## src/rtl/regfile_2r1w_clr.sv

```systemverilog
// rtl/regfile_2r1w_clr.sv - parametrised 2-read/1-write register file with bypass and sequential clear
module regfile_2r1w_clr #(
  parameter int DATA_W    = 32,
  parameter int ADDR_W    = 4,
  parameter int ZERO_REG0 = 0,
  parameter int BYPASS    = 1
) (
  input  logic              clk,
  input  logic              reset,
  input  logic              wr_en,
  input  logic [ADDR_W-1:0] wr_addr,
  input  logic [DATA_W-1:0] wr_data,
  input  logic [ADDR_W-1:0] rd_addr_a,
  output logic [DATA_W-1:0] rd_data_a,
  input  logic [ADDR_W-1:0] rd_addr_b,
  output logic [DATA_W-1:0] rd_data_b,
  input  logic              clr_req,
  output logic              busy,
  output logic              wr_drop
);

  localparam int DEPTH = 2 ** ADDR_W;

  typedef enum logic {ST_IDLE, ST_CLEAR} state_t;

  state_t            state_q, state_d;
  logic [ADDR_W-1:0] cnt_q, cnt_d;
  logic              wr_drop_q, wr_drop_d;
  logic [DATA_W-1:0] mem_q [DEPTH];

  logic              mem_we;
  logic [ADDR_W-1:0] mem_waddr;
  logic [DATA_W-1:0] mem_wdata;
  logic              wr_hits_zero;
  logic              bypass_ok;

  assign wr_hits_zero = (ZERO_REG0 != 0) && (wr_addr == '0);
  // Bypass only applies to a write that will actually land this edge.
  assign bypass_ok    = (BYPASS != 0) && (state_q == ST_IDLE) && wr_en;

  // Next-state and single memory write port: user write in IDLE, zero-fill in CLEAR.
  always_comb begin
    state_d   = state_q;
    cnt_d     = cnt_q;
    mem_we    = 1'b0;
    mem_waddr = wr_addr;
    mem_wdata = wr_data;
    wr_drop_d = wr_en && (state_q == ST_CLEAR);
    case (state_q)
      ST_IDLE: begin
        mem_we = wr_en && !wr_hits_zero;
        if (clr_req) begin
          state_d = ST_CLEAR;
          cnt_d   = '0;
        end
      end
      ST_CLEAR: begin
        mem_we    = 1'b1;
        mem_waddr = cnt_q;
        mem_wdata = '0;
        cnt_d     = cnt_q + 1'b1;
        if (&cnt_q) begin
          state_d = ST_IDLE;
        end
      end
      default: begin
        state_d = ST_IDLE;
        cnt_d   = '0;
      end
    endcase
  end

  // Registered state, counter, drop flag and storage; reset wipes everything.
  always_ff @(posedge clk) begin
    if (!reset) begin
      state_q   <= ST_IDLE;
      cnt_q     <= '0;
      wr_drop_q <= 1'b0;
      for (int i = 0; i < DEPTH; i++) begin
        mem_q[i] <= '0;
      end
    end else begin
      state_q   <= state_d;
      cnt_q     <= cnt_d;
      wr_drop_q <= wr_drop_d;
      if (mem_we) begin
        mem_q[mem_waddr] <= mem_wdata;
      end
    end
  end

  // Read port A: stored value, overridden by bypass, then by the hardwired zero.
  always_comb begin
    rd_data_a = mem_q[rd_addr_a];
    if (bypass_ok && (wr_addr == rd_addr_a)) begin
      rd_data_a = wr_data;
    end
    if ((ZERO_REG0 != 0) && (rd_addr_a == '0)) begin
      rd_data_a = '0;
    end
  end

  // Read port B: same priority as port A.
  always_comb begin
    rd_data_b = mem_q[rd_addr_b];
    if (bypass_ok && (wr_addr == rd_addr_b)) begin
      rd_data_b = wr_data;
    end
    if ((ZERO_REG0 != 0) && (rd_addr_b == '0)) begin
      rd_data_b = '0;
    end
  end

  assign busy    = (state_q == ST_CLEAR);
  assign wr_drop = wr_drop_q;

endmodule

```

## config.mk

```make
export PLATFORM = ihp-sg13g2
export DESIGN_NAME = regfile_2r1w_clr
export DESIGN_NICKNAME = d
export VERILOG_FILES = /design/src/rtl/regfile_2r1w_clr.sv
export SDC_FILE = /design/constraint.sdc
export NUM_CORES = 1
export LEC_CHECK = 0
export ABC_AREA = 0
export ABC_CLOCK_PERIOD_IN_PS = 1600
export BUFFER_PORTS_ARGS = -buffer_cell sg13g2_buf_2
export CORE_MARGIN = 25
export CORE_UTILIZATION = 35
export CTS_BUF_LIST = sg13g2_buf_16
export CTS_CLUSTER_DIAMETER = 100
export DETAILED_ROUTE_END_ITERATION = 16
export PLACE_DENSITY = 0.52
export SLEW_MARGIN = 40
export SYNTH_ARGS = -nofsm -noshare
export SYNTH_HDL_FRONTEND = slang
export SYNTH_SLANG_ARGS = --single-unit
```

## constraint.sdc

```tcl
create_clock -name clk -period 1.6 [get_ports clk]
set_clock_uncertainty 0.15 [all_clocks]
set_input_delay 0.08 -clock clk [delete_from_list [all_inputs] [get_ports clk]]
set_output_delay 0.08 -clock clk [all_outputs]
set_load 0.01 [all_outputs]
```

# Yosys cells after proc, flatten, opt, wreduce, memory -nomap -nowiden

Memory sizes are Yosys's and may differ from the RTL's.
Cells that the tools add are included.

Reduce and logical (&&, ||, !) cells: 6
Eq/ne operators: 3
$add $sub $neg: 1
Bitwise gates (word level): 1
Muxes and demuxes: 17

Operator list:

| operator                                                      | count |
|---|---|
| 32-bit two-way mux                                            | 4 |
| 32-bit OR reduction                                           | 1 |
| 4-bit two-way mux                                             | 3 |
| 4-bit == test                                                 | 2 |
| 4-bit case mux with 2 select lines                            | 1 |
| 1-bit two-way mux                                             | 7 |
| 4-bit by 1-bit adder with 4-bit output, second input constant | 1 |
| 1-bit logical AND                                             | 4 |
| 1-bit case mux with 2 select lines                            | 2 |
| 4-bit AND reduction                                           | 1 |
| 2-bit != test, second input constant                          | 1 |
| 1-bit NOT                                                     | 1 |

Input port bits: 48
RAM bits: 512
Register bits: 6
Output and inout bits: 66
Memories kept: 1
Word-level logic and storage cells: 32

Memories:

| name  | depth | bits a word | read ports | clocked after memory_dff | write ports | line | source |
|---|---|---|---|---|---|---|---|
| mem_q | 16    | 32          | 2          | 0                        | 16          | 29   | `logic [DATA_W-1:0] mem_q [DEPTH];` |

# Longest topological paths before layout

Gate-level depths: netlist (run 1).

Depth in word-level cells: 7
Depth in mapped cells: 9
Mapped depth without buffers: 4

# Worst setup path after synthesis (run 1)

Ideal clock, no wire load.

Path type: register -> register
Start point: register state_q (netlist: busy)
End point: memory mem_q[6][10]
Arrival time: 1,119 ps
Buffers on the path: 5
Cell stages (with the launch flop): 10
Period minus slack after synthesis: 1,387 ps
Required time: 1,332 ps
Setup time: 118 ps
Slack: 213 ps
Cell sequence: dfrbpq_1 buf_16 buf_16 nand2b_1 o21ai_1 buf_4 nand4_1 buf_4 buf_16 mux2_1

RTL lines:

| element                | line | source |
|---|---|---|
| from (decl)            | 26   | `state_t state_q, state_d;` |
| from (signal assigned) | 83   | `state_q <= state_d;` |
| to (decl)              | 29   |  |

==> impl_metrics.toml, run 1 <==
[detailed_routing]
route.detailed.drc = 0
first_pass_iters = 6
wl_um = 134000
drt_iter0_markers = 929
vias = 20637
vias_per_cell = 6.21
ant_nets = 0
wl_per_cell_um = 40.2

[global_routing]
grt_max_degree = 17
grt_antenna_before_repair = 0
grt_use_total_pct = 8.17
grt_pass1_vias = 22329
grt-ovfl-total = 0
grt_pass1_wl_um = 191000

[worst_setup_path]
cp_slowest_stage_delay_ns = 0.20
path_class = "flip-flop to flip-flop"
critical_path.most_common_cell = "buf_8"
critPathRequiredTime_ns = 1.69
arrival_ns = 1.81
start_kind = "flip-flop"
crit_slowest_cell = "o21ai_1"
endpoint_kind = "flip-flop"
path_cells = "buf_8 > buf_1 > buf_8 > nand2b_2 > o21ai_1 > buf_1 > nand4_1 > buf_2 > buf_16 > buf_16 > buf_8 > mux2_1"
critPathMaxFanout = 8

[logic_synthesis]
synth_ff_type = "dfrbpq_1"
ys_warn_count = 1
ys_seq_elements = 518
synth_comb_area_leader = "multiplexers"
yosys.area.top_type = "dfrbpq_1"
ys_seq_area_share_pct = 44.1
synth_xor_area_share_pct = 0.202
synth_cell_types = 29
yosysMostFrequentCell = "mux2_1"
synth.area.top_cells = "dfrbpq_1 44%, mux4_1 21%, mux2_1 18%"
muxShareOfSynthArea_pct = 39.3
synth-simple-area-share_pct = 9.36
synth_top_area_share_pct = 44.1
synth_compound_area_share_pct = 0.277
syn-cell-area_mm2 = 0.0576
synth_cells = 2323
avgSynthCellArea_um2 = 24.8
yosys-top-cells-count = "576 x mux2_1, 518 x dfrbpq_1, 513 x and2_1, 320 x mux4_1, 106 x buf_1"

[finish]
num-fill-cells = 9135
nets = 3355
final_area_mm2 = 0.0719
layout-drive-gt1-share_pct = 15.8
syn_to_final_growth_pct = 24.9
final_cells = 3322
diodes = 0
final_util_pct = 44.3

[sta]
finalHoldViolCount = 0
tightest_slew_ns = 0.473
slew_violations = 0
timing.final.crit_share_pct = 108
drv_fanout = 1
fin_crit_ns = 1.72
rsz0062_at_grt = "true"
timing.slew.headroom_pct = 81.1
setup_slack_ns = -0.123
setup_viol = 233
max_freq_mhz = 581

[power]
ir_drop_mv = 9.63
p_leak_nw = 6220
powerDensity_mw_per_mm2 = 470
total_power_w = 0.0338

[clock_network]
cts.clk_slew.worst_paths_ns = 0.03
worstSkewPairLatency_ns = 0.35
root_buffer = "buf_16"
cts_max_path_buffers = 3
htree_levels = 4
numCtsBuffers = 83
cts_tree = "built"
cts_num_sinks = 518

[placed_design]
place_congestion = 0.500
dpl-instance-area_mm2 = 0.0641
dp.cells = 3112
hpwlAfterDp_um = 99300
io_buffers = 113

[die]
num_rows = 106
coreArea_mm2 = 0.162
io_pins = 114
start_util_pct = 35.5
tap_cells = 0
dieArea_mm2 = 0.208
dieHeight_um = 456
die_w_um = 456

[worst_hold_path]
hold_class = "flip-flop to flip-flop"

[status]
violations = "fanout limit, setup timing"
status = "finished, violations left"

[job]
cap_violations = 0
==> report_power, final <==
group	switching [W]	internal, W	total, W
Combinational	0.00121	0.00159	0.00280
Clock	0.00435	0.00881	0.0132
Sequential	0.0000845	0.0178	0.0179
==> sequential cells by signal, summed over array words and instances (netlist names) <==
signal   count
mem_q      512
busy         1
cnt_q        4
wr_drop      1
==> layer usage <==
layer | up-vias | global-route usage, % | wire, um
Metal5 | - | 0 | 2
Metal4 | 2 | 0.0439 | 1540
Metal3 | 240 | 14.0 | 62500
Metal2 | 9716 | 19.1 | 69500
Metal1 | 10679 | - | -
==> critical path: cells and delay by family, from the launching register on <==
kind                   cells  cell delay (ns)
AOI/OAI and AO/OA          1             0.20
buffers and inverters      8             0.75
DFF                        1             0.19
muxes                      1             0.12
and+or+nand+nor            2             0.20
==> logic make-up after synthesis <==
| kind of cell | after synthesis |
|---|---|
| flops | 518 |
| compound gates | 16 |
| other cells | 1 |
| buf+inv | 293 |
| simple gates | 591 |
| xor+xnor | 8 |
| mux | 896 |
==> cell type report <==
type	count	area (um^2)	area share [%]
Clock buffer	97	4400	6.12
Timing Repair Buffer	672	9980	13.9
Sequential cell	518	25400	35.3
Clock inverter	3	29.0	0.0404
Multi-Input combinational cell	1511	28300	39.4
Tie cell	518	3760	5.23
Inverter	3	16.3	0.0227
==> final timing paths <==
kind	start	endpoint	slack, ns	depth (start not counted)
setup / recovery	busy$_SDFF_PN0_	mem_q[12][22]$_SDFFCE_PN0P_	-0.12	12
hold / removal	cnt_q[0]$_SDFFE_PN0P_	cnt_q[0]$_SDFFE_PN0P_	0.23	2
setup reg to reg	busy$_SDFF_PN0_	mem_q[12][22]$_SDFFCE_PN0P_	-0.12	12
hold reg to reg	cnt_q[0]$_SDFFE_PN0P_	cnt_q[0]$_SDFFE_PN0P_	0.23	2
==> layout by cell type, fill, tap and decap left out, types with 5 or more instances in the layout <==
cell type / count
nand4_1: 8
buf_4: 37
tiehi: 518
a21oi_1: 6
o21ai_1: 7
mux2_1: 576
buf_2: 208
dfrbpq_1: 517
xor2_1: 6
nor2b_2: 7
mux4_1: 320
nor2b_1: 26
dlygate4sd3_1: 35
nor3_1: 5
buf_16: 164
and2_1: 512
nand3_1: 8
buf_8: 97
buf_1: 228
==> what timing repair did <==
action | CTS | global route
endpoints found under the setup margin | 207 | 484
endpoints found under the hold margin | 279 | 0
pin swaps | 10 | 13
setup buffers | 19 | 64
hold buffers | 35 | 0
gates resized for setup | 22 | 170
==> stage by stage <==
step | TNS [ns] | setup slack (ns) | hold slack, ns
final | -11.46 | -0.123 | 0.230
after global routing | -46.10 | -0.218 | 0.161
after CTS | -5.95 | -0.130 | 0.158
after detailed placement | -6.47 | -0.131 | 0.213
after global placement | -5.09 | -0.104 | 0.195
after floorplan | 0 | 0.213 | 0.0255
Power figures use the tool's default switching activity.
==> run 2, diff against run 1 <==
--- a/config.mk
+++ b/config.mk
@@ -6,14 +6,13 @@
 export NUM_CORES = 1
 export LEC_CHECK = 0
 export ABC_AREA = 0
-export ABC_CLOCK_PERIOD_IN_PS = 1600
+export ABC_CLOCK_PERIOD_IN_PS = 1900
 export BUFFER_PORTS_ARGS = -buffer_cell sg13g2_buf_2
-export CORE_MARGIN = 25
+export CORE_MARGIN = 18
 export CORE_UTILIZATION = 35
 export CTS_BUF_LIST = sg13g2_buf_16
 export CTS_CLUSTER_DIAMETER = 100
 export DETAILED_ROUTE_END_ITERATION = 16
-export PLACE_DENSITY = 0.52
 export SLEW_MARGIN = 40
 export SYNTH_ARGS = -nofsm -noshare
 export SYNTH_HDL_FRONTEND = slang
==> constraint.sdc (replaced) <==
create_clock -name clk -period 1.9 [get_ports clk]
set_clock_uncertainty 0.15 [all_clocks]
set_input_delay 0.095 -clock clk [delete_from_list [all_inputs] [get_ports clk]]
set_output_delay 0.095 -clock clk [all_outputs]
set_load 0.01 [all_outputs]
==> run 2 against run 1 <==
  * The run ends with fanout limit unresolved
  * Hold slack worse by 0.17 ns
  * Combinational power is 24% lower
  * Critical path type unchanged
  * Via count is 2.9% lower
==> impl_metrics.toml, run 2 (synthesized netlist as in run 1, its figures left out) <==
[status]
status = "finished, violations left"
violations = "fanout limit"

[finish]
top_register = "mem_q"
diodes = 0
final_cells = 3211
syn_to_final_growth_pct = 17.0
reg_top3 = "mem_q: 512 flops, cnt_q: 4 flops"
mostFrequentLayoutCell = "mux2_1"
final_cell_mix = "576 x mux2_1, 518 x dfrbpq_1, 518 x tiehi"
nets = 3243
num-fill-cells = 9496
layout-drive-gt1-share_pct = 12.5
largest_reg_flops = 512

[detailed_routing]
wl_metal4_um = 1990
metal3_length_um = 58500
vias_per_cell = 6.24
vias = 20042
route.detailed.drc = 0
first_pass_iters = 4
wl_um = 123000
routed.top_layer = "Metal5"
ant_nets = 0
wl_per_cell_um = 38.3
wl_metal2_um = 62400
drt_iter0_markers = 815

[power]
ir_drop_mv = 6.59
powerDensity_mw_per_mm2 = 420
p_leak_nw = 6500
total_power_w = 0.0283

[global_routing]
grt_max_degree = 17
grt_use_total_pct = 8.06
grt_antenna_before_repair = 0
grt-ovfl-total = 0
grt_pass1_wl_um = 179000
grt_pass1_vias = 21837

[worst_setup_path]
critPathRequiredTime_ns = 1.97
crit_slowest_cell = "nand4_1"
start_kind = "flip-flop"
reg2reg_depth = 6
crit_end = "mem_q[10][26]$_SDFFCE_PN0P_"
cp_slowest_stage_delay_ns = 0.44
critical_path.most_common_cell = "buf_8"
endpoint_kind = "flip-flop"
arrival_ns = 1.88
path_class = "flip-flop to flip-flop"
worstReg2RegStart = "busy$_SDFF_PN0_"
path_cells = "nand2b_1 > o21ai_1 > nand4_1 > buf_8 > buf_8 > mux2_1"
reg2reg_to = "mem_q[10][26]$_SDFFCE_PN0P_"
r2r_setup_slack_ns = 0.09
critPathMaxFanout = 8
crit_start = "busy$_SDFF_PN0_"

[clock_network]
numCtsBuffers = 83
htree_levels = 4
worstSkewPairLatency_ns = 0.33
cts_tree = "built"
cts_max_path_buffers = 3
cts.clk_slew.worst_paths_ns = 0.02
root_buffer = "buf_16"
cts_num_sinks = 518

[die]
tap_cells = 0
dieHeight_um = 442
coreArea_mm2 = 0.164
start_util_pct = 35.1
io_pins = 114
dieArea_mm2 = 0.195
num_rows = 107
die_w_um = 442

[sta]
max_freq_mhz = 553
tightest_slew_ns = 0.454
fin_crit_ns = 1.81
slew_violations = 0
timing.slew.headroom_pct = 81.9
rsz0062_at_grt = "false"
drv_fanout = 1
finalHoldViolCount = 0
setup_viol = 0
timing.final.crit_share_pct = 95.2

[placed_design]
dp.cells = 3082
place_congestion = 0.477
io_buffers = 113
hpwlAfterDp_um = 93200

[worst_hold_path]
hold_class = "input port to flip-flop"

[job]
cap_violations = 0
[run 2: cell types whose count changed in the layout (fill, tap and decap cells not counted), moves of 2 or more]
cell           delta
nor2b_1           +6
buf_4             +3
inv_4             -2
buf_1            +11
buf_16           -64
nor2b_2           -6
buf_2            +24
dlygate4sd3_1    -10
buf_8            -75
[run 2: layout make-up]
class,count,area (um^2),share of cell area [%]
clock buffer,98,4450,6.60
clock inverter,3,20.0,0.0296
inverter,3,16.3,0.0242
multi-input combinational,1511,28300,42.0
sequential,518,25400,37.7
tie,518,3760,5.58
timing repair buffer,560,5440,8.07
[run 2: how the worst min path moves through the flow]
stage                                   from                          to  slack [ns]  cells after the start
final                            wr_data[10]  mem_q[4][10]$_SDFFCE_PN0P_        0.06                      4
after detailed placement  wr_drop$_SDFF_PN0_                     wr_drop        0.18                      1
after CTS                        wr_data[22]  mem_q[3][22]$_SDFFCE_PN0P_       0.003                      4
after global placement    wr_drop$_SDFF_PN0_                     wr_drop        0.19                      1
after floorplan                        wr_en          wr_drop$_SDFF_PN0_        0.04                      1
after global routing             wr_data[22]  mem_q[0][22]$_SDFFCE_PN0P_        0.02                      4
[run 2: timing repair]
action | CTS | global route
setup buffers | 0 | 3
hold endpoints to repair | 63 | 0
resized for setup | 8 | 6
hold buffers | 25 | 0
pin swaps | 1 | 3
setup endpoints to repair | 41 | 41
[run 2: per-stage QoR]
step / worst slack (ns) / cell area [um^2] / utilization, % / TNS, ns / hold slack [ns]
after detailed placement: -0.146 / 62400 / 38.1 / -0.358 / 0.183
after CTS: -0.0131 / 67300 / 41.1 / -0.0954 / 0.00327
after global routing: 0.00429 / 67400 / 41.1 / 0 / 0.0209
after floorplan: 0.513 / 61300 / - / 0 / 0.0405
after global placement: 0.162 / 62400 / 38.1 / 0 / 0.186
final: 0.0905 / 67400 / 41.1 / 0 / 0.0593
[run 2: routing by layer]
metal / global-route usage (%) / up-vias
Metal5: 0 / -
Metal4: 0.0748 / 4
Metal2: 18.7 / 9354
Metal3: 13.9 / 250
Metal1: - / 10434
[run 2: critical path, delay by kind of cell, from the launching register on]
kind                   cells  cell delay, ns
AOI/OAI and AO/OA          1            0.33
buffers and inverters      2            0.31
DFF                        1            0.22
muxes                      1            0.14
and+or+nand+nor            2            0.54
[run 2: where the power goes]
part / total [W] / internal, W / switching (W)
logic: 0.00212 / 0.00116 / 0.000959
registers: 0.0150 / 0.0150 / 0.0000706
clock network: 0.0111 / 0.00749 / 0.00361
==> run 3, diff against run 2 <==
--- a/config.mk
+++ b/config.mk
@@ -13,6 +13,7 @@
 export CTS_BUF_LIST = sg13g2_buf_16
 export CTS_CLUSTER_DIAMETER = 100
 export DETAILED_ROUTE_END_ITERATION = 16
+export PLACE_DENSITY_LB_ADDON = 0.25
 export SLEW_MARGIN = 40
 export SYNTH_ARGS = -nofsm -noshare
 export SYNTH_HDL_FRONTEND = slang
==> run 3 against run 2 <==
  * The flow still finishes with violations (fanout limit)
  * Maximum frequency fell by 2.6%
  * Setup slack lost 0.049 ns
  * Via count up 1.3%
  * Critical path depth is 2 higher
  * Combinational power up 2%
  * Critical path type is now input port to flip-flop
  * Critical endpoint is now mem_q[6][21]$_SDFFCE_PN0P_
  * Largest power group unchanged
  * Highest routed layer unchanged
==> impl_metrics.toml, run 3 (synthesized netlist as in run 1, its figures left out) <==
[sta]
setup_viol = 0
setup_slack_ns = 0.0418
finalHoldViolCount = 0
setup_tns_ns = 0
tightest_slew_ns = 0.465
timing.slew.headroom_pct = 81.5
timing.final.crit_share_pct = 97.8
drv_fanout = 1
fin_crit_ns = 1.86
slew_violations = 0
rsz0062_at_grt = "false"
max_freq_mhz = 538

[detailed_routing]
wl_um = 129000
vias = 20303
first_pass_iters = 5
drt_iter0_markers = 993
ant_nets = 0
vias_per_cell = 6.32
route.detailed.drc = 0
wl_per_cell_um = 40.3

[finish]
top_register = "mem_q"
largest_reg_flops = 512
multi_input_area_mm2 = 0.0283
seq_area_mm2 = 0.0254
diodes = 0
final_cell_mix = "574 x mux2_1, 518 x tiehi, 517 x dfrbpq_1"
reg_top3 = "mem_q: 512 flops, cnt_q: 4 flops"
num-fill-cells = 9563
final_area_mm2 = 0.0676
mostFrequentLayoutCell = "mux2_1"
layout-drive-gt1-share_pct = 12.5
nets = 3244
syn_to_final_growth_pct = 17.5

[power]
p_leak_nw = 6470
ir_drop_mv = 9.01
powerDensity_mw_per_mm2 = 417

[worst_setup_path]
worstReg2RegStart = "busy$_SDFF_PN0_"
path_class = "input port to flip-flop"
reg2reg_to = "mem_q[6][21]$_SDFFCE_PN0P_"
r2r_setup_slack_ns = 0.08
reg2reg_depth = 8
arrival_ns = 1.92
endpoint_kind = "flip-flop"
critPathMaxFanout = 8
start_kind = "input port"
critPathRequiredTime_ns = 1.97

[die]
num_rows = 107
die_w_um = 442
dieHeight_um = 442
tap_cells = 0
coreArea_mm2 = 0.164
start_util_pct = 35.1
dieArea_mm2 = 0.195
io_pins = 114

[job]
cap_violations = 0

[clock_network]
worstSkewPairLatency_ns = 0.34
cts_num_sinks = 518
root_buffer = "buf_16"
numCtsBuffers = 82
cts_max_path_buffers = 3
cts_tree = "built"
htree_levels = 4
cts.clk_slew.worst_paths_ns = 0.03

[global_routing]
grt_pass1_vias = 22488
grt_pass1_wl_um = 189000
grt_max_degree = 17
grt-ovfl-total = 0
grt_antenna_before_repair = 0
grt_use_total_pct = 8.58

[placed_design]
place_ws_ns = 0.139
hpwlAfterDp_um = 98200
io_buffers = 113
dpl-instance-area_mm2 = 0.0626
place_congestion = 0.485

[worst_hold_path]
whs_path_depth = 3
min_from = "wr_data[19]"
worst_hold_path.endpoint = "mem_q[3][19]$_SDFFCE_PN0P_"
hold_class = "input port to flip-flop"

[status]
violations = "fanout limit"
status = "finished, violations left"
run 3: cell count changes in the layout (fill, tap and decap cells not counted), sizes merged:
cell	previous run	this run
dlygate4sd3	25	32
inv	6	5
buf	633	627
run 3: repair_timing:
action | CTS | global route
pin swaps | 1 | 2
hold buffers | 32 | 0
gates resized for setup | 10 | 5
endpoints found under the setup margin | 41 | 64
endpoints found under the hold margin | 98 | 0
setup buffers | 1 | 4
run 3: area by class of cell:
cell class              instances  area share [%]
multi-input cells            1511            41.9
flip-flops and latches        518            37.5
inverters                       3          0.0241
clock buffers                  97            6.50
clock inverters                 2          0.0161
tie cells                     518            5.56
repair buffers                562            8.52
run 3: metrics by stage:
| step | utilization (%) | power, W | hold slack [ns] | cells |
|---|---|---|---|---|
| global placement | 38.2 | 0.0172 | 0.189 | 3075 |
| global route | 41.3 | 0.0289 | 0.0126 | 3211 |
| detailed placement | 38.2 | 0.0173 | 0.193 | 3075 |
| finish | 41.3 | 0.0282 | 0.0368 | 3211 |
| floorplan | - | 0.0168 | 0.0405 | 2840 |
| CTS | 41.3 | 0.0283 | 0.000371 | 3207 |
run 3: routing by layer:
metal,wire length (um),GRT usage [%],vias to the layer above
Metal2,67400,20.2,9654
Metal3,60600,14.5,187
Metal4,1430,0.0770,2
Metal1,-,-,10460
Metal5,19,0,-
run 3: worst max-delay path by stage:
| stage | startpoint | to | slack (ns) |
|---|---|---|---|
| floorplan | busy$_SDFF_PN0_ | mem_q[6][10]$_SDFFCE_PN0P_ | 0.51 |
| global placement | rd_addr_a[0] | rd_data_a[6] | 0.14 |
| detailed placement | busy$_SDFF_PN0_ | mem_q[4][5]$_SDFFCE_PN0P_ | 0.14 |
| finish | wr_en | mem_q[6][21]$_SDFFCE_PN0P_ | 0.04 |
| CTS | busy$_SDFF_PN0_ | rd_data_b[15] | 0.01 |
| global route | busy$_SDFF_PN0_ | mem_q[6][21]$_SDFFCE_PN0P_ | 0.01 |
run 3: critical path: stages:
cell and delay, ns:
dlygate4sd3_1 0.37, buf_2 0.14, nand2b_1 0.07, o21ai_1 0.34, nand4_1 0.33, buf_4 0.23
buf_2 0.18, mux2_1 0.16
run 3: where the power goes:
part | total, W | internal (W) | switching [W]
Combinational | 0.00216 | 0.00119 | 0.000968
Clock | 0.0110 | 0.00741 | 0.00362
Sequential | 0.0150 | 0.0150 | 0.0000738
